## config.mk

```make
export PLATFORM = asap7
export DESIGN_NAME = counter_seq_ctrl
export DESIGN_NICKNAME = d
export VERILOG_FILES = /design/src/rtl/counter_seq_ctrl_pkg.sv /design/src/rtl/counter_mod_core.sv /design/src/rtl/counter_seq_ctrl.sv
export SDC_FILE = /design/constraint.sdc
export NUM_CORES = 1
export LEC_CHECK = 0
export ABC_AREA = 0
export BUFFER_PORTS_ARGS = -buffer_cell BUFx2_ASAP7_75t_R
export CAP_MARGIN = 20
export CORE_MARGIN = 1
export CORE_UTILIZATION = 35
export CORNER = TC
export CTS_CLUSTER_DIAMETER = 10
export CTS_CLUSTER_SIZE = 20
export DETAILED_ROUTE_END_ITERATION = 6
export PLACE_DENSITY = 0.65
export SYNTH_ARGS = -nofsm -noshare
export SYNTH_HDL_FRONTEND = slang
export SYNTH_SLANG_ARGS = --single-unit
```

## constraint.sdc

```tcl
# times in ps, capacitances in fF
create_clock -name clk -period 490 [get_ports clk]
set_clock_uncertainty 15 [all_clocks]
set_input_delay 49 -clock clk [delete_from_list [all_inputs] [get_ports clk]]
set_output_delay 49 -clock clk [all_outputs]
set_load 5 [all_outputs]
```

## src/rtl/counter_seq_ctrl_pkg.sv

```systemverilog
// Shared definitions for the repeat-period counter sequencer.
// Holds the controller state encoding used by the FSM in counter_seq_ctrl.
package counter_seq_ctrl_pkg;

  typedef enum logic [1:0] {
    ST_IDLE  = 2'b00,
    ST_RUN   = 2'b01,
    ST_PAUSE = 2'b10,
    ST_DONE  = 2'b11
  } state_t;

endpackage

```

## src/rtl/counter_mod_core.sv

```systemverilog
// Counting datapath: a WIDTH-bit register with synchronous zero, hold and increment.
// The async clear forces zero at once; zero takes priority over increment.
module counter_mod_core #(
  parameter int WIDTH = 3
) (
  input  logic             clk,
  input  logic             clear,
  input  logic             zero,
  input  logic             inc,
  output logic [WIDTH-1:0] q
);

  // NOTE: sequential state uses non-blocking assignments so every flop samples pre-edge values.
  always_ff @(posedge clk or negedge clear) begin
    if (!clear) begin
      q <= '0;
    end else if (zero) begin
      q <= '0;
    end else if (inc) begin
      q <= q + WIDTH'(1);
    end
  end

endmodule

```

## src/rtl/counter_seq_ctrl.sv

```systemverilog
// Repeat-period counter controller: counts 0..limit for reps+1 periods with pause/abort.
// Owns the FSM, the period counter and the limit/reps captured on an accepted start.
module counter_seq_ctrl
  import counter_seq_ctrl_pkg::*;
#(
  parameter int WIDTH  = 3,
  parameter int REPS_W = 3
) (
  input  logic              clk,
  input  logic              clear,
  input  logic              start,
  input  logic              abort,
  input  logic              pause,
  input  logic [WIDTH-1:0]  limit,
  input  logic [REPS_W-1:0] reps,
  output logic [WIDTH-1:0]  q,
  output logic              busy,
  output logic              tc,
  output logic              done,
  output logic [REPS_W-1:0] period
);

  state_t              state;
  logic [WIDTH-1:0]    limit_reg;
  logic [REPS_W-1:0]   reps_reg;
  logic                at_limit;
  logic                accept;
  logic                counting;
  logic                core_zero;
  logic                core_inc;

  always_comb begin
    at_limit  = (q == limit_reg);
    accept    = (state == ST_IDLE || state == ST_DONE) && start && !abort;
    tc        = (state == ST_RUN) && !pause && !abort && at_limit;
    // Leaving PAUSE counts as a live cycle, so a pause of N cycles delays the count by N.
    counting  = (state == ST_RUN || state == ST_PAUSE) && !pause && !abort;
    core_zero = abort || accept || tc;
    core_inc  = counting && !at_limit;
  end

  counter_mod_core #(.WIDTH(WIDTH)) u_core (
    .clk   (clk),
    .clear (clear),
    .zero  (core_zero),
    .inc   (core_inc),
    .q     (q)
  );

  always_ff @(posedge clk or negedge clear) begin
    if (!clear) begin
      state     <= ST_IDLE;
      limit_reg <= '0;
      reps_reg  <= '0;
      period    <= '0;
      busy      <= 1'b0;
      done      <= 1'b0;
    end else if (abort) begin
      state  <= ST_IDLE;
      period <= '0;
      busy   <= 1'b0;
      done   <= 1'b0;
    end else begin
      unique case (state)
        ST_IDLE, ST_DONE: begin
          if (accept) begin
            limit_reg <= limit;
            reps_reg  <= reps;
            period    <= '0;
            state     <= ST_RUN;
            busy      <= 1'b1;
            done      <= 1'b0;
          end
        end
        ST_RUN: begin
          if (pause) begin
            state <= ST_PAUSE;
          end else if (at_limit) begin
            if (period < reps_reg) begin
              period <= period + REPS_W'(1);
            end else begin
              state <= ST_DONE;
              busy  <= 1'b0;
              done  <= 1'b1;
            end
          end
        end
        ST_PAUSE: begin
          if (!pause) state <= ST_RUN;
        end
        default: begin
          state <= ST_IDLE;
          busy  <= 1'b0;
          done  <= 1'b0;
        end
      endcase
    end
  end

endmodule
```

## asap7_excerpts/config.mk

```make
# Some lines of asap7/config.mk
# The design's config.mk overrides what is set with ?=.
export DONT_USE_CELLS          = *x1p*_ASAP7* *xp*_ASAP7*
export DONT_USE_CELLS          += SDF* ICG*
export PLACE_DENSITY ?= 0.60
export MIN_ROUTING_LAYER       ?= M2
export MIN_CLK_ROUTING_LAYER   ?= M4
export MAX_ROUTING_LAYER       ?= M7
```

## asap7_excerpts/tech.lef

```lef
# Some lines of asap7/lef/asap7_tech_1x_201209.lef
LAYER M1
  TYPE ROUTING ;
  DIRECTION VERTICAL ;
  PITCH 0.036 ;
  WIDTH 0.018 ;
END M1
LAYER M2
  TYPE ROUTING ;
  DIRECTION HORIZONTAL ;
  WIDTH 0.018 ;
  PITCH 0.045 0.036 ;
END M2
LAYER M3
  TYPE ROUTING ;
  DIRECTION VERTICAL ;
  PITCH 0.036 ;
  WIDTH 0.018 ;
END M3
LAYER M4
  TYPE ROUTING ;
  DIRECTION HORIZONTAL ;
  PITCH 0.048 ;
  WIDTH 0.024 ;
END M4
LAYER M5
  TYPE ROUTING ;
  DIRECTION VERTICAL ;
  PITCH 0.048 ;
  WIDTH 0.024 ;
END M5
LAYER M6
  TYPE ROUTING ;
  DIRECTION HORIZONTAL ;
  PITCH 0.064 ;
  WIDTH 0.032 ;
END M6
LAYER M7
  TYPE ROUTING ;
  DIRECTION VERTICAL ;
  PITCH 0.064 ;
  WIDTH 0.032 ;
  TYPE ROUTING ;
  DIRECTION VERTICAL ;
END M7
# Some lines of asap7/lef/asap7sc7p5t_28_R_1x_220121a.lef
SITE asap7sc7p5t
  CLASS CORE ;
  SIZE 0.054 BY 0.270 ;
END asap7sc7p5t
```

## asap7_excerpts/setRC.tcl

```tcl
# Some lines of asap7/setRC.tcl
# kohm/um and fF/um, for estimates until the routed wires are extracted.
set_layer_rc -layer M2 -resistance 4.62311E-02 -capacitance 1.84542E-01
set_layer_rc -layer M3 -resistance 3.63251E-02 -capacitance 1.53955E-01
set_layer_rc -layer M4 -resistance 2.03083E-02 -capacitance 1.89434E-01
set_layer_rc -layer M5 -resistance 1.93005E-02 -capacitance 1.71593E-01
set_layer_rc -layer M6 -resistance 1.18619E-02 -capacitance 1.76146E-01
set_layer_rc -layer M7 -resistance 1.25311E-02 -capacitance 1.47030E-01
set_wire_rc -signal -resistance 3.23151E-02 -capacitance 1.73323E-01
set_wire_rc -clock -resistance 5.13971E-02 -capacitance 1.44549E-01
```

## asap7_excerpts/cells.lib

```liberty
/* Parts of the Liberty data used for synthesis and timing (excerpt, values as in the source).
   Cells: for some kinds of gate, the type with the most instances after synthesis of run 1. It also
   covers part of the worst setup path after synthesis of run 1. Some of that path's arcs have their
   delay table, with only the index points near the path's slews and loads. Of an arc's conditions,
   only those that set its delay on the path are kept. All files have the units and conditions of
   the first. Everything else is left out. */
/* asap7/lib/NLDM/asap7sc7p5t_AO_RVT_TT_nldm_211120.lib.gz */
library (asap7sc7p5t_AO_RVT_TT_nldm_211120) {
  delay_model : table_lookup;
  capacitive_load_unit (1,ff);
  leakage_power_unit : "1pW";
  time_unit : "1ps";
  voltage_unit : "1V";
  nom_temperature : 25;
  nom_voltage : 0.7;
  operating_conditions (PVT_0P7V_25C) {
    process : 1;
    temperature : 25;
    voltage : 0.7;
  }
  lu_table_template (delay_template_7x7_x1) {
    variable_1 : input_net_transition;
    variable_2 : total_output_net_capacitance;
  }
  cell (AO21x1_ASAP7_75t_R) {
    area : 0.08748;
    leakage_power () {
      value : 121.333;
    }
    pin (Y) {
      direction : output;
      function : "(A1 * A2) + (B)";
      max_capacitance : 46.08;
    }
    pin (A1) {
      direction : input;
      capacitance : 0.556025;
      rise_capacitance : 0.556025;
      fall_capacitance : 0.547479;
    }
    pin (A2) {
      direction : input;
      capacitance : 0.57002;
      rise_capacitance : 0.57002;
      fall_capacitance : 0.56961;
    }
    pin (B) {
      direction : input;
      capacitance : 0.570737;
      rise_capacitance : 0.56451;
      fall_capacitance : 0.570737;
    }
  }
  cell (AO21x2_ASAP7_75t_R) {
    area : 0.10206;
    pin (Y) {
      direction : output;
      function : "(A1 * A2) + (B)";
      max_capacitance : 92.16;
      timing () {
        related_pin : "A2";
        timing_sense : positive_unate;
        timing_type : combinational;
        cell_fall (delay_template_7x7_x1) {
          index_1 ("10, 20, 40, 80");
          index_2 ("1.44, 2.88, 5.76, 11.52");
          values ( \
            "24.9563, 28.4278, 34.1788, 44.0796", \
            "28.0026, 31.4617, 37.1796, 47.2686", \
            "33.9511, 37.398, 43.0959, 53.2107", \
            "42.598, 46.2892, 52.2381, 62.551" \
          );
        }
      }
    }
    pin (A1) {
      direction : input;
      capacitance : 0.556339;
      rise_capacitance : 0.556339;
      fall_capacitance : 0.548766;
    }
    pin (A2) {
      direction : input;
      capacitance : 0.5718;
      rise_capacitance : 0.5718;
      fall_capacitance : 0.571398;
    }
    pin (B) {
      direction : input;
      capacitance : 0.572446;
      rise_capacitance : 0.565206;
      fall_capacitance : 0.572446;
    }
  }
  cell (AO32x1_ASAP7_75t_R) {
    area : 0.11664;
    pin (Y) {
      direction : output;
      function : "(A1 * A2 * A3) + (B1 * B2)";
      max_capacitance : 46.08;
      timing () {
        related_pin : "B1";
        timing_sense : positive_unate;
        timing_type : combinational;
        when : "(A1 * A2 * !A3 * B2)";
        cell_rise (delay_template_7x7_x1) {
          index_1 ("5, 10");
          index_2 ("0.72, 1.44, 2.88");
          values ( \
            "22.8149, 26.7738, 33.4418", \
            "24.3975, 28.3548, 35.023" \
          );
        }
      }
    }
    pin (A1) {
      direction : input;
      capacitance : 0.502399;
      rise_capacitance : 0.498511;
      fall_capacitance : 0.502399;
    }
    pin (A2) {
      direction : input;
      capacitance : 0.416872;
      rise_capacitance : 0.416872;
      fall_capacitance : 0.413182;
    }
    pin (A3) {
      direction : input;
      capacitance : 0.465327;
      rise_capacitance : 0.465327;
      fall_capacitance : 0.461051;
    }
    pin (B1) {
      direction : input;
      capacitance : 0.443051;
      rise_capacitance : 0.443051;
      fall_capacitance : 0.443037;
    }
    pin (B2) {
      direction : input;
      capacitance : 0.401133;
      rise_capacitance : 0.401133;
      fall_capacitance : 0.395474;
    }
  }
  cell (AOI21x1_ASAP7_75t_R) {
    area : 0.11664;
    pin (Y) {
      direction : output;
      function : "(!A1 * !B) + (!A2 * !B)";
      max_capacitance : 23.04;
      timing () {
        related_pin : "B";
        timing_sense : negative_unate;
        timing_type : combinational;
        when : "(A1 * !A2)";
        cell_rise (delay_template_7x7_x1) {
          index_1 ("10, 20, 40, 80");
          index_2 ("1.44, 2.88, 5.76, 11.52");
          values ( \
            "14.7002, 20.4118, 31.6265, 53.9589", \
            "17.9231, 23.5692, 34.8207, 57.2122", \
            "23.2923, 30.0869, 41.5055, 63.7484", \
            "30.3837, 39.5375, 54.1464, 77.5279" \
          );
        }
      }
    }
    pin (A1) {
      direction : input;
      capacitance : 1.11252;
      rise_capacitance : 1.09883;
      fall_capacitance : 1.11252;
    }
    pin (A2) {
      direction : input;
      capacitance : 0.963289;
      rise_capacitance : 0.963289;
      fall_capacitance : 0.962465;
    }
    pin (B) {
      direction : input;
      capacitance : 1.13437;
      rise_capacitance : 1.13437;
      fall_capacitance : 1.1324;
    }
  }
}
/* asap7/lib/NLDM/asap7sc7p5t_INVBUF_RVT_TT_nldm_220122.lib.gz */
library (asap7sc7p5t_INVBUF_RVT_TT_nldm_211120) {
  cell (INVx1_ASAP7_75t_R) {
    area : 0.04374;
    leakage_power () {
      value : 51.1588;
    }
    pin (Y) {
      direction : output;
      function : "!A";
      max_capacitance : 46.08;
    }
    pin (A) {
      direction : input;
      capacitance : 0.619928;
      rise_capacitance : 0.619928;
      fall_capacitance : 0.619647;
    }
  }
}
/* asap7/lib/NLDM/asap7sc7p5t_SEQ_RVT_TT_nldm_220123.lib */
library (asap7sc7p5t_SEQ_RVT_TT_nldm_220123) {
  lu_table_template (delay_template_7x7) {
    variable_1 : input_net_transition;
    variable_2 : total_output_net_capacitance;
  }
  cell (DFFASRHQNx1_ASAP7_75t_R) {
    area : 0.37908;
    leakage_power () {
      value : 288.555;
    }
    pin (QN) {
      direction : output;
      function : "IQN";
      max_capacitance : 46.08;
      timing () {
        related_pin : "CLK";
        timing_sense : non_unate;
        timing_type : rising_edge;
        cell_fall (delay_template_7x7) {
          index_1 ("5, 10, 20");
          index_2 ("2.88, 5.76");
          values ( \
            "67.2161, 80.6453", \
            "68.9454, 82.3745", \
            "72.3062, 85.7377" \
          );
        }
      }
    }
    pin (CLK) {
      direction : input;
      capacitance : 0.462899;
      rise_capacitance : 0.462899;
      fall_capacitance : 0.461096;
    }
    pin (D) {
      direction : input;
      capacitance : 0.561679;
      rise_capacitance : 0.561679;
      fall_capacitance : 0.558755;
    }
    pin (RESETN) {
      direction : input;
      capacitance : 0.73979;
      rise_capacitance : 0.73979;
      fall_capacitance : 0.737324;
    }
    pin (SETN) {
      direction : input;
      capacitance : 1.07945;
      rise_capacitance : 1.07724;
      fall_capacitance : 1.07945;
    }
    ff (IQN,IQNN) {
      clear : "!SETN";
      clocked_on : "CLK";
      next_state : "!D";
      preset : "!RESETN";
    }
  }
}
/* asap7/lib/NLDM/asap7sc7p5t_SIMPLE_RVT_TT_nldm_211120.lib.gz */
library (asap7sc7p5t_SIMPLE_RVT_TT_nldm_211120) {
  lu_table_template (delay_template_7x7_x1) {
    variable_1 : input_net_transition;
    variable_2 : total_output_net_capacitance;
  }
  cell (AND2x2_ASAP7_75t_R) {
    area : 0.08748;
    leakage_power () {
      value : 149.786;
    }
    pin (Y) {
      direction : output;
      function : "(A * B)";
      max_capacitance : 92.16;
    }
    pin (A) {
      direction : input;
      capacitance : 0.483326;
      rise_capacitance : 0.483326;
      fall_capacitance : 0.470103;
    }
    pin (B) {
      direction : input;
      capacitance : 0.526322;
      rise_capacitance : 0.526025;
      fall_capacitance : 0.526322;
    }
  }
  cell (XNOR2x1_ASAP7_75t_R) {
    area : 0.17496;
    pin (Y) {
      direction : output;
      function : "(A * B) + (!A * !B)";
      max_capacitance : 46.08;
      timing () {
        related_pin : "B";
        timing_sense : positive_unate;
        timing_type : combinational;
        when : "A";
        cell_fall (delay_template_7x7_x1) {
          index_1 ("20, 40, 80");
          index_2 ("2.88, 5.76");
          values ( \
            "29.5674, 38.0097", \
            "35.5032, 43.9435", \
            "43.6352, 52.0927" \
          );
        }
      }
    }
    pin (A) {
      direction : input;
      capacitance : 1.51956;
      rise_capacitance : 1.48636;
      fall_capacitance : 1.51956;
    }
    pin (B) {
      direction : input;
      capacitance : 1.51635;
      rise_capacitance : 1.50544;
      fall_capacitance : 1.51635;
    }
  }
}
```

### After elaboration in Yosys (flattened, before gate mapping)

Index checks and enable logic that the tools add are counted.

* input bits: 11
* output and inout port bits: 9
* register bits after elaboration: 16

* order comparisons: 1
* muxes and demuxes: 27
* add/subtract/negate cells: 2
* eq/ne operators: 12
* reductions and logical operators: 23
* bitwise logic cells: 1

Operators with widths (number)
* two-way mux 3 bit: 7
* inequality test 3 bit (second input constant): 5
* two-way mux 2 bit: 6
* two-way mux 1 bit: 10
* AND reduction 5 bit: 2
* logical AND 1 bit: 8
* inequality test 4 bit (second input constant): 2
* adder 3 x 1 -> 3 bit (second input constant): 2
* one-hot mux 2 bit (3 select lines): 1
* one-hot mux 3 bit (2 select lines): 1
* equality test 2 bit (second input constant): 2
* logical OR 1 bit: 4
* one-hot mux 1 bit (2 select lines): 2
* AND reduction 4 bit: 1
* equality test 3 bit: 1
* zero test 1 bit: 3
* less-than comparator 3 bit: 1
* inequality test 3 x 2 -> 1 bit (second input constant): 1
* AND reduction 3 bit: 1
* nonzero test 3 bit: 1
* equality test 2 x 1 -> 1 bit (second input constant): 1
* zero test 2 bit: 1
* nonzero test 2 bit: 1
* OR reduction 2 bit: 1
* NOT 1 bit: 1

### Depth between registers and ports, before layout

Gate-level depths: netlist of run 1.

* word-level depth: 7
* depth in mapped cells: 5
* gate-level depth less buffers: 5

### Modules after synthesis

From an unflattened synthesis of run 1, not the netlist that was laid out.

* cell total of the unflattened synthesis: 96
* area total of the unflattened synthesis: 13.836 um^2

By module, submodules not included
* counter_seq_ctrl: sequential area each 4.928 um^2, instances 1, cells an instance 79, area an instance 11.358 um^2
* counter_mod_core: sequential area each 1.137 um^2, instances 1, cells an instance 17, area an instance 2.479 um^2

### Least setup slack after synthesis of run 1

No wires, ideal clock.

* kind: reg2reg
* start: register state[0]
* end: register period[1]
* buffers on the path: 0
* required time: 452.4 ps
* setup slack: 222.6 ps
* stages on the path, launching flop included: 6
* arrival time: 229.8 ps
* library setup time: 22.6 ps
* cells stage by stage: DFFASRHQNx1 -> XNOR2x1 -> AO21x2 -> AOI21x1 -> AO21x1 -> AO32x1

* word-level cells in the longest chain between the ends: 6
* elaborated cells on any way between the ends: 15

Ends and longest elaborated chain
* start: declaration: RTL line counter_seq_ctrl.sv:23 `state_t state;`
* start signal: assignment: RTL line counter_seq_ctrl.sv:52 `state <= ST_IDLE;`
* start signal: assignment: RTL line counter_seq_ctrl.sv:59 `state <= ST_IDLE;`
* start signal: assignment: RTL line counter_seq_ctrl.sv:70 `state <= ST_RUN;`
* equality test 2 bit or zero test 2 bit (tied branches): RTL line counter_seq_ctrl.sv:34, counter_seq_ctrl.sv:64
* logical OR 1 bit: RTL line counter_seq_ctrl.sv:34 `accept = (state == ST_IDLE || state == ST_DONE) && start && !abort;`
* logical AND 1 bit (2 in series): RTL line counter_seq_ctrl.sv:34
* inequality test 3 bit (no source line)
* AND reduction 5 bit (no source line)
* end signal: assignment: RTL line counter_seq_ctrl.sv:80 `period <= period + REPS_W'(1);`
* end: declaration: RTL line counter_seq_ctrl.sv:20 `output logic [REPS_W-1:0] period`

Parallel ways exist; a longest one is shown, timed or not.
A chain may end at the register's enable or synchronous reset.

### Worst setup path in the final report of run 1

* start: register u_core.q[0]
* end: output port tc

* word-level cells in the longest chain between the ends: 2

Ends and longest elaborated chain
* start: declaration: RTL line counter_mod_core.sv:10 `output logic [WIDTH-1:0] q`
* start signal: assignment: RTL line counter_mod_core.sv:20 `q <= q + WIDTH'(1);`
* equality test 3 bit: RTL line counter_seq_ctrl.sv:33 `at_limit = (q == limit_reg);`
* logical AND 1 bit: RTL line counter_seq_ctrl.sv:35 `tc = (state == ST_RUN) && !pause && !abort && at_limit;`
* end: declaration: RTL line counter_seq_ctrl.sv:18 `output logic tc,`

No other way between the ends.

### Cells and area after synthesis of run 1, for the excerpt's cell types

Instances and area
* DFFASRHQNx1: number 16, area of all instances 6.065 um^2
* INVx1: number 15, area of all instances 0.656 um^2
* AO21x1: number 13, area of all instances 1.137 um^2
* AND2x2: number 7, area of all instances 0.612 um^2
* AOI21x1: number 3, area of all instances 0.350 um^2
* XNOR2x1: number 1, area of all instances 0.175 um^2
* AO32x1: number 1, area of all instances 0.117 um^2
* AO21x2: number 1, area of all instances 0.102 um^2
* types not in the excerpt (21): number 44, area of all instances 4.724 um^2
* all cells: number 101, area of all instances 13.938 um^2

### Slew, load and delay along the worst setup path after synthesis of run 1

No wires, ideal clock.

* kind: reg2reg
* clock arrival at the launching flip-flop: 0.0 ps

Arc by arc
* DFFASRHQNx1: pins CLK->QN, transitions rise->fall, input transition 0.0 ps, fanout 6, load 5.27 fF, cell delay 76.6 ps, output arrival 76.6 ps
* XNOR2x1: pins B->Y, transitions fall->fall, input transition 53.4 ps, fanout 5, load 3.38 fF, cell delay 39.7 ps, output arrival 116.3 ps
* AO21x2: pins A2->Y, transitions fall->fall, input transition 33.4 ps, fanout 4, load 4.47 fF, cell delay 38.6 ps, output arrival 154.9 ps
* AOI21x1: pins B->Y, transitions fall->rise, input transition 21.5 ps, fanout 7, load 4.28 fF, cell delay 29.5 ps, output arrival 184.5 ps
* AO21x1: pins B->Y, transitions rise->rise, input transition 44.5 ps, fanout 1, load 0.44 fF, cell delay 22.1 ps, output arrival 206.5 ps
* AO32x1: pins B1->Y, transitions rise->rise, input transition 9.1 ps, fanout 1, load 0.56 fF, cell delay 23.3 ps, output arrival 229.8 ps

* arrival time: 229.8 ps
* required time: 452.4 ps
* setup slack: 222.6 ps

==> out/metrics.csv, run 1 <==
metric;value;unit
synthTopCellsByArea;DFFASRHQNx1 44%, AO21x1 8.2%, INVx1 4.7%, XNOR2x2 4.6%, AND2x2 4.4%;
via_count;1027;
startpoint;u_core.q[0];
worst_setup_path_end_kind;output pin;
dpl_worst_slack;210;ps
arrival;253;ps
status;finished, final reports clean;
die-area;69.1;sq um
avgSynthCellArea;0.138;sq um
slew_headroom;0.743;
setup_viol;0;
tns;0;ps
max_stage_delay;80;ps
path_class;register to output pin;
num-fill-cells;213;
die_height;8.31;microns
cts.reportedPaths.clkPinSlew;27;ps
syn-instance-count;101;
start_util;0.358;
wl_m2;102;microns
rows;23;
cp_max_fo;6;
grt-ovfl-total;0;
cp_slowest_cell;DFFASRHQNx1;
cts_buffers;3;
ir_drop;2330;uV
dr.pass1.iters;2;
synthFlopType;DFFASRHQNx1;
dr.first_iter.drc_count;4;
drt.antenna.violating_nets;0;
rsz0062_at_grt;false;
synthArstFlopShare;1.00;
maxSlewViolCount;0;
nets;151;
min_period;317;ps
grt_max_degree;17;
post-cts-setup-buffers;0;
area_growth;25.8;%
min_period_over_period;0.647;
cts-root-buf;BUFx2;
core_area;38.9;sq um
hpwl;210;microns
crit_buf_inv;1;
synth_cell_types;29;
port_buffers;19;
critPathTopFamily;flip-flops;
num_io_pins;20;
fin_ws;173;ps
synth_top_area_share;0.435;
fmaxAchievable;3150;MHz
p_leak;11.7;nW
r2r-start;state[0];
grt_pass1_wl;440;microns
yosysSeqAreaShare;0.435;
holdCritStartpoint;limit[1];
antenna_cells;0;
dieWidth;8.31;microns
grt_pass1_vias;1024;
cts_max_level;1;
routed_wl;259;microns
route.m3.wl;122;microns
cts_buffer_depth;2;
dr_wl_m4;27;microns
min_path_type;input port to register;
syn_area;13.9;sq um
cts_tree;built;
hold_viol_final;0;
highest_layer;M5;
drcViolationCount;0;
tightest_slew;82.3;ps
crit_required;426;ps
clk_latency;43;ps
drive_above_1_share;0.377;
start_kind;register;
ys_ff_latch;16;
maxCapViolations;0;
p_per_area;8850;mW/mm^2
grt_usage;0.0503;
yosysWarnings;1;
routedWlPerCell;1.41;microns
yosysTopAreaCell;DFFASRHQNx1;
path_cells;XNOR2x2, AND3x2, AND2x4, BUFx2;
via_per_inst;5.58;
clkSinkCount;16;
post_cts_resized;0;
gp_congestion;0.497;
==> cells by family after synthesis <==
group           synth area share
other cells              0.00314
simple gates               0.232
flops                      0.435
buf+inv                   0.0565
compound gates             0.214
xor+xnor                  0.0586
==> stage by stage <==
step                instance area (sq um)  utilization  instances  hold slack (ps)  power, mW
finish                               17.5        0.451        184             7.11      0.155
CTS                                  17.5        0.451        184             6.03      0.156
global route                         17.5        0.451        184             5.65      0.161
detailed placement                   17.2        0.443        180             44.9      0.138
global placement                     17.2        0.443        180             44.6      0.137
floorplan                            14.6            -        116             12.8      0.127
==> cell usage after synthesis (2+ instances only) <==
| cell type | number |
|---|---|
| DFFASRHQNx1 | 16 |
| INVx1 | 15 |
| AO21x1 | 13 |
| AND2x2 | 7 |
| NOR2x1 | 5 |
| AND3x1 | 4 |
| NAND2x1 | 4 |
| XNOR2x2 | 4 |
| AOI21x1 | 3 |
| OA211x2 | 3 |
| OR2x2 | 3 |
| OR3x1 | 3 |
| AND3x2 | 2 |
| OA21x2 | 2 |
| OAI22x1 | 2 |
| OR4x2 | 2 |
==> power by group <==
| part | leakage [nW] | switching, mW | total (mW) | internal (mW) |
|---|---|---|---|---|
| registers | 2.51 | 0.00993 | 0.0562 | 0.0463 |
| logic | 8.96 | 0.0419 | 0.0811 | 0.0392 |
| clock network | 0.205 | 0.0115 | 0.0179 | 0.00638 |
==> cell type report <==
type,count,area (sq um),share of cell area
clock buffers,3,0.219,0.0125
inverters,16,0.714,0.0407
multi-input cells,67,7.04,0.401
flip-flops and latches,16,6.07,0.346
well taps,46,1.34,0.0765
tie cells,16,0.700,0.0399
repair buffers,20,1.46,0.0831
==> placed cells by master (no fill, tap or decap), types with 3 or more instances in the layout <==
| cell | instances |
|---|---|
| OR3x1 | 3 |
| INVx1 | 15 |
| XNOR2x2 | 4 |
| OR2x2 | 3 |
| NOR2x1 | 5 |
| TIEHIx1 | 16 |
| DFFASRHQNx1 | 16 |
| OA211x2 | 3 |
| AO21x1 | 13 |
| NAND2x1 | 4 |
| BUFx2 | 23 |
| AND2x2 | 7 |
| AND3x1 | 4 |
| AOI21x1 | 3 |
==> path summary, 6_finish.rpt <==
path | endpoint | slack, ps | cells past startpoint
max | tc | 173 | 4
min | limit_reg[1] | 7 | 2
max reg2reg | period[1] | 206 | 5
min reg2reg | u_core.q[1] | 53 | 1
max in group asynchronous | limit_reg[2] | 431 | 2
min in group asynchronous | done | 8 | 2
==> per-layer routing <==
metal  track usage  vias up
M7               0        -
M6               0        0
M5          0.0154        0
M4          0.0232       12
M3          0.0943       57
M2           0.115      558
M1               -      400
==> timing repair <==
item	in CTS	in global routing
setup endpoints to repair	0	0
endpoints found under the hold margin	16	0
hold buffers	1	0
Power figures use the tool's default switching activity.
==> inputs of run 2 (changes only) <==
ABC_AREA = 1   (was 0)
PLACE_DENSITY = 0.66   (was 0.65)
clock period = 270 ps   (was 490 ps; I/O delays follow)
==> out/metrics.csv, run 2 <==
metric;value;unit;change
yosysWarnings;1;;unchanged
hpwl;240;microns;+15%
clkSinkCount;16;;unchanged
yosysSeqAreaShare;0.367;;-0.0683
m4_usage;0.0185;;-0.00467
min_period_over_period;0.982;;
tightest_slew;74.7;ps;-7.68 ps
cp_max_fo;2;;-4
cp_slowest_cell;DFFASRHQNx1;;
routedWlPerCell;1.35;microns;-3.9%
min_period;265;ps;
rsz0062_at_grt;true;;
r2r_cells;6;;+1
crit_required;228;ps;-198 ps
hold_slack;1.56;ps;-5.54 ps
grt_pass1_vias;1179;;+15%
critPathTopFamily;buffers and inverters;;
start_kind;register;;
tns;0;ps;unchanged
slew_headroom;0.767;;+0.0240
grt_max_degree;17;;unchanged
cp.depth;7;;+3
grt.busiest_layer;M2;;
path_cells;BUFx3, NAND2x2, INVx2, AND2x4, INVx3, NOR2x1, BUFx3;;
status;finished, final reports clean;;
dp_cells;208;;+16%
yosysTopAreaCell;DFFASRHQNx1;;
routed_wl;318;microns;+23%
p_leak;17.1;nW;+46%
dpl_worst_slack;-4.50;ps;-214 ps
die-area;78.7;sq um;+14%
core_area;45.9;sq um;+18%
drt.antenna.violating_nets;0;;unchanged
rows;25;;+8.7%
via_count;1201;;+17%
dr.pass1.iters;2;;unchanged
ys_ff_latch;16;;unchanged
drcViolationCount;0;;unchanged
fmaxAchievable;3770;MHz;
instances_no_fill;235;;+28%
num_io_pins;20;;unchanged
synth_top_area_share;0.367;;-0.0683
cts_tree;built;;
hold_viol_final;0;;unchanged
min_path_type;input port to asynchronous set/reset pin;;
max_stage_delay;64;ps;-16 ps
maxCapViolations;0;;unchanged
synth.most_common_cell;NAND2x1;;
syn-instance-count;124;;+23%
grt-ovfl-total;0;;unchanged
antenna_cells;0;;unchanged
path_class;register to output pin;;
cts-root-buf;BUFx2;;
die_height;8.87;microns;+6.8%
final_common_cell;BUFx2;;
grtUsagem3;0.103;;+0.00852
port_buffers;19;;unchanged
cts_max_level;1;;unchanged
synth_cell_types;24;;-17%
clk_latency;44;ps;about the same
cts_buffers;3;;unchanged
cts.reportedPaths.clkPinSlew;28;ps;about the same
maxSlewViolCount;0;;unchanged
synthTopCellsByArea;DFFASRHQNx1 37%, NAND2x1 9.5%, NOR2x1 7.4%, OAI21x1 7.1%, AOI21x1 4.9%;;
gp_congestion;0.533;;+7.2%
start_util;0.360;;+0.00169
synthArstFlopShare;1.00;;unchanged
ir_drop;2930;uV;+26%
nets;198;;+31%
setup_viol;0;;unchanged
layout_common_cells;30 x BUFx2, 17 x NAND2x1, 17 x BUFx3, 16 x DFFASRHQNx1, 16 x TIEHIx1;;
dr.first_iter.drc_count;13;;+9
via_per_inst;5.11;;-8.4%
p_per_area;15100;mW/mm^2;+71%
dieWidth;8.87;microns;+6.8%
grt_pass1_wl;516;microns;+17%
area_growth;37.2;%;
num-fill-cells;256;;+20%
worst_setup_path_end_kind;output pin;;
power;0.344;mW;+120%
arrival;223;ps;-30 ps
drive_above_1_share;0.422;;+0.0448
ys_top_cells_by_count;18 x NAND2x1, 16 x DFFASRHQNx1, 16 x INVx1;;
cts_buffer_depth;2;;unchanged
cpMostUsedCell;BUFx3;;
crit_buf_inv;4;;+3
grt_usage;0.0514;;+0.00108
syn_area;16.5;sq um;+19%
synthFlopType;DFFASRHQNx1;;
avgSynthCellArea;0.133;sq um;-3.4%
use_m2;0.114;;-0.000154
fin_ws;4.86;ps;-168 ps
## run 2: worst paths after layout
kind,startpoint,to,slack (ps)
max,state[1],tc,5
min,clear,state[0],2
min reg2reg,done,done,43
min in group clk,abort,state[0],2
max reg2reg,state[0],reps_reg[1],6
max in group asynchronous,clear,reps_reg[2],216
## run 2: layout make-up
cell class                 instances  area (sq um)  share of cell area
tap                               50          1.46              0.0643
inverter                          23          1.14              0.0501
timing repair buffer              47          3.86               0.170
multi-input combinational         80          9.24               0.407
tie                               16         0.700              0.0308
clock buffer                       3         0.219             0.00964
sequential                        16          6.07               0.267
## run 2: kinds of logic after synthesis
logic type                share of synthesized area
buffers and inverters                        0.0899
AOI/OAI and AO/OA                             0.189
other                                       0.00265
and+or+nand+nor                               0.290
DFF                                           0.367
xor gates and xnor gates                     0.0617
## run 2: layer usage
metal	share of wire	routed length [microns]
M3	0.50	158
M7	0	0
M2	0.39	125
M6	0	0
M5	0.028	9
M4	0.079	25
## run 2: power breakdown
part           switching, mW  internal (mW)  leakage, nW
registers             0.0225         0.0861         2.63
clock network         0.0217         0.0116        0.205
logic                  0.110         0.0911         14.3
## run 2: per-stage QoR
stage | instance area, sq um | utilization
after floorplan | 17.2 | -
after global placement | 20.0 | 0.436
after detailed placement | 20.0 | 0.436
after CTS | 21.7 | 0.471
after global routing | 22.7 | 0.494
final | 22.7 | 0.494
## run 2: timing repair
item | 4_1_cts | 5_1_grt
pin swaps | 1 | 8
hold endpoints to repair | 23 | 0
gates resized for setup | 4 | 4
hold buffers | 9 | 0
cloned | 0 | 0
setup buffers | 5 | 10
endpoints found under the setup margin | 6 | 9
## run 2: worst register-to-register path: cells and delay by family, from the launching register on
family	cells	stage delay, ps
xor+xnor	1	27
flops	1	68
compound gates	1	27
buf+inv	3	71
simple gates	1	53
==> inputs of run 3 (changes only) <==
REMOVE_ABC_BUFFERS = 1   (was unset)
clock period = 223 ps   (was 270 ps; I/O delays follow)
==> out/metrics.csv, run 3 (synthesis results as in run 2) <==
metric;value;unit;change
slew_headroom;0.768;;+0.00140
placed_area;22.2;sq um;+11%
dr.pass1.iters;2;;unchanged
port_buffers;19;;unchanged
cts_buffer_depth;2;;unchanged
drive_above_1_share;0.500;;+0.0784
fmaxAchievable;3590;MHz;
min_period_over_period;1.25;;
die-area;78.7;sq um;unchanged
wl_m2;125;microns;unchanged
start_kind;register;;
via_count;1315;;+9.5%
routedWlPerCell;1.29;microns;-4.4%
layout_common_cells;35 x BUFx3, 34 x BUFx2, 18 x NAND2x1, 16 x DFFASRHQNx1, 16 x TIEHIx1;;
violations;negative setup slack;;
core_area;45.9;sq um;unchanged
drcViolationCount;0;;unchanged
p_per_area;18500;mW/mm^2;+22%
tightest_slew;74.2;ps;-0.448 ps
num_io_pins;20;;unchanged
status;finished, violations left;;
cts_buffers;3;;unchanged
maxSlewViolCount;0;;unchanged
instances_no_fill;266;;+13%
via_per_inst;4.94;;-3.3%
nets;228;;+15%
dieWidth;8.87;microns;unchanged
die_height;8.87;microns;unchanged
worst_setup_path_end_kind;output pin;;
drt.antenna.violating_nets;0;;unchanged
dp_cells;231;;+11%
hold_slack;9.59;ps;+8.02 ps
maxCapViolations;0;;unchanged
dr.first_iter.drc_count;21;;+8
route.m3.wl;179;microns;+13%
grt_pass1_vias;1359;;+15%
cts.reportedPaths.clkPinSlew;30;ps;+2 ps
grt-ovfl-total;0;;unchanged
rsz0062_at_grt;true;;
dr_wl_m4;26;microns;+4.0%
arrival;242;ps;+18 ps
min_path_type;input port to asynchronous set/reset pin;;
grt_max_degree;17;;unchanged
gp_congestion;0.493;;-7.5%
cp_max_fo;3;;+1
cts_max_level;1;;unchanged
fin_ws;-55.9;ps;-60.7 ps
antenna_cells;0;;unchanged
rows;25;;unchanged
cts-root-buf;BUFx2;;
area_growth;55.3;%;
final_common_cell;BUFx3;;
min_period;279;ps;
grt_usage;0.0577;;+0.00630
clk_latency;45;ps;about the same
highest_layer;M5;;
hold_viol_final;0;;unchanged
crit_required;186;ps;-42 ps
design_area;25.7;sq um;+13%
p_leak;22.8;nW;+33%
start_util;0.360;;unchanged
setup_viol;17;;+17
routed_wl;344;microns;+8.2%
clkSinkCount;16;;unchanged
dpl_worst_slack;-38.2;ps;-33.7 ps
path_class;register to output pin;;
cts_tree;built;;
grt_pass1_wl;572;microns;+11%
ir_drop;2920;uV;-0.12%
hpwl;244;microns;+1.6%
power;0.475;mW;+38%
==> run 3: layout make-up <==
type | instances | area (sq um)
Clock buffer | 4 | 0.394
Inverter | 23 | 1.17
Tap cell | 50 | 1.46
Sequential cell | 16 | 6.07
Timing Repair Buffer | 76 | 6.75
Tie cell | 16 | 0.700
Fill cell | 253 | 20.3
Multi-Input combinational cell | 81 | 9.14
==> run 3: power breakdown <==
part	leakage, nW	switching [mW]	internal [mW]
logic	19.7	0.139	0.146
registers	2.63	0.0281	0.104
clock network	0.443	0.0283	0.0289
==> run 3: worst paths after layout <==
kind / cells after the start / endpoint / from / slack (ps)
worst max register to register: 10 / done / state[0] / -53
max in group asynchronous: 4 / reps_reg[2] / clear / 158
worst max-delay path: 8 / tc / state[0] / -56
min in group clk: 4 / state[0] / abort / 11
worst min-delay path: 4 / limit_reg[2] / clear / 10
worst min register to register: 1 / busy / busy / 40
==> run 3: critical path, stage by stage (launching register included) <==
cell	delay, ps
DFFASRHQNx1	72
INVx2	14
NAND2x1	18
INVx1	15
AND2x4	23
INVx3	8
BUFx6f	16
NOR2x2	8
BUFx6f	19
==> run 3: layer usage <==
layer	vias up	GRT usage
M7	-	0
M6	0	0
M5	0	0.0221
M4	12	0.0159
M3	55	0.123
M2	703	0.118
M1	545	-
==> run 3: what timing repair did <==
action,in CTS,in global routing
hold buffers,17,0
gates resized for setup,11,9
setup buffers,7,7
setup endpoints to repair,21,22
endpoints found under the hold margin,23,0
cloned,1,0
pin swaps,11,9
==> run 3: through the flow <==
stage / setup TNS, ps / utilization
after detailed placement: -509 / 0.483
after CTS: -753 / 0.542
final: -775 / 0.559
after global placement: -451 / 0.483
after global routing: -886 / 0.559
after floorplan: -475 / -
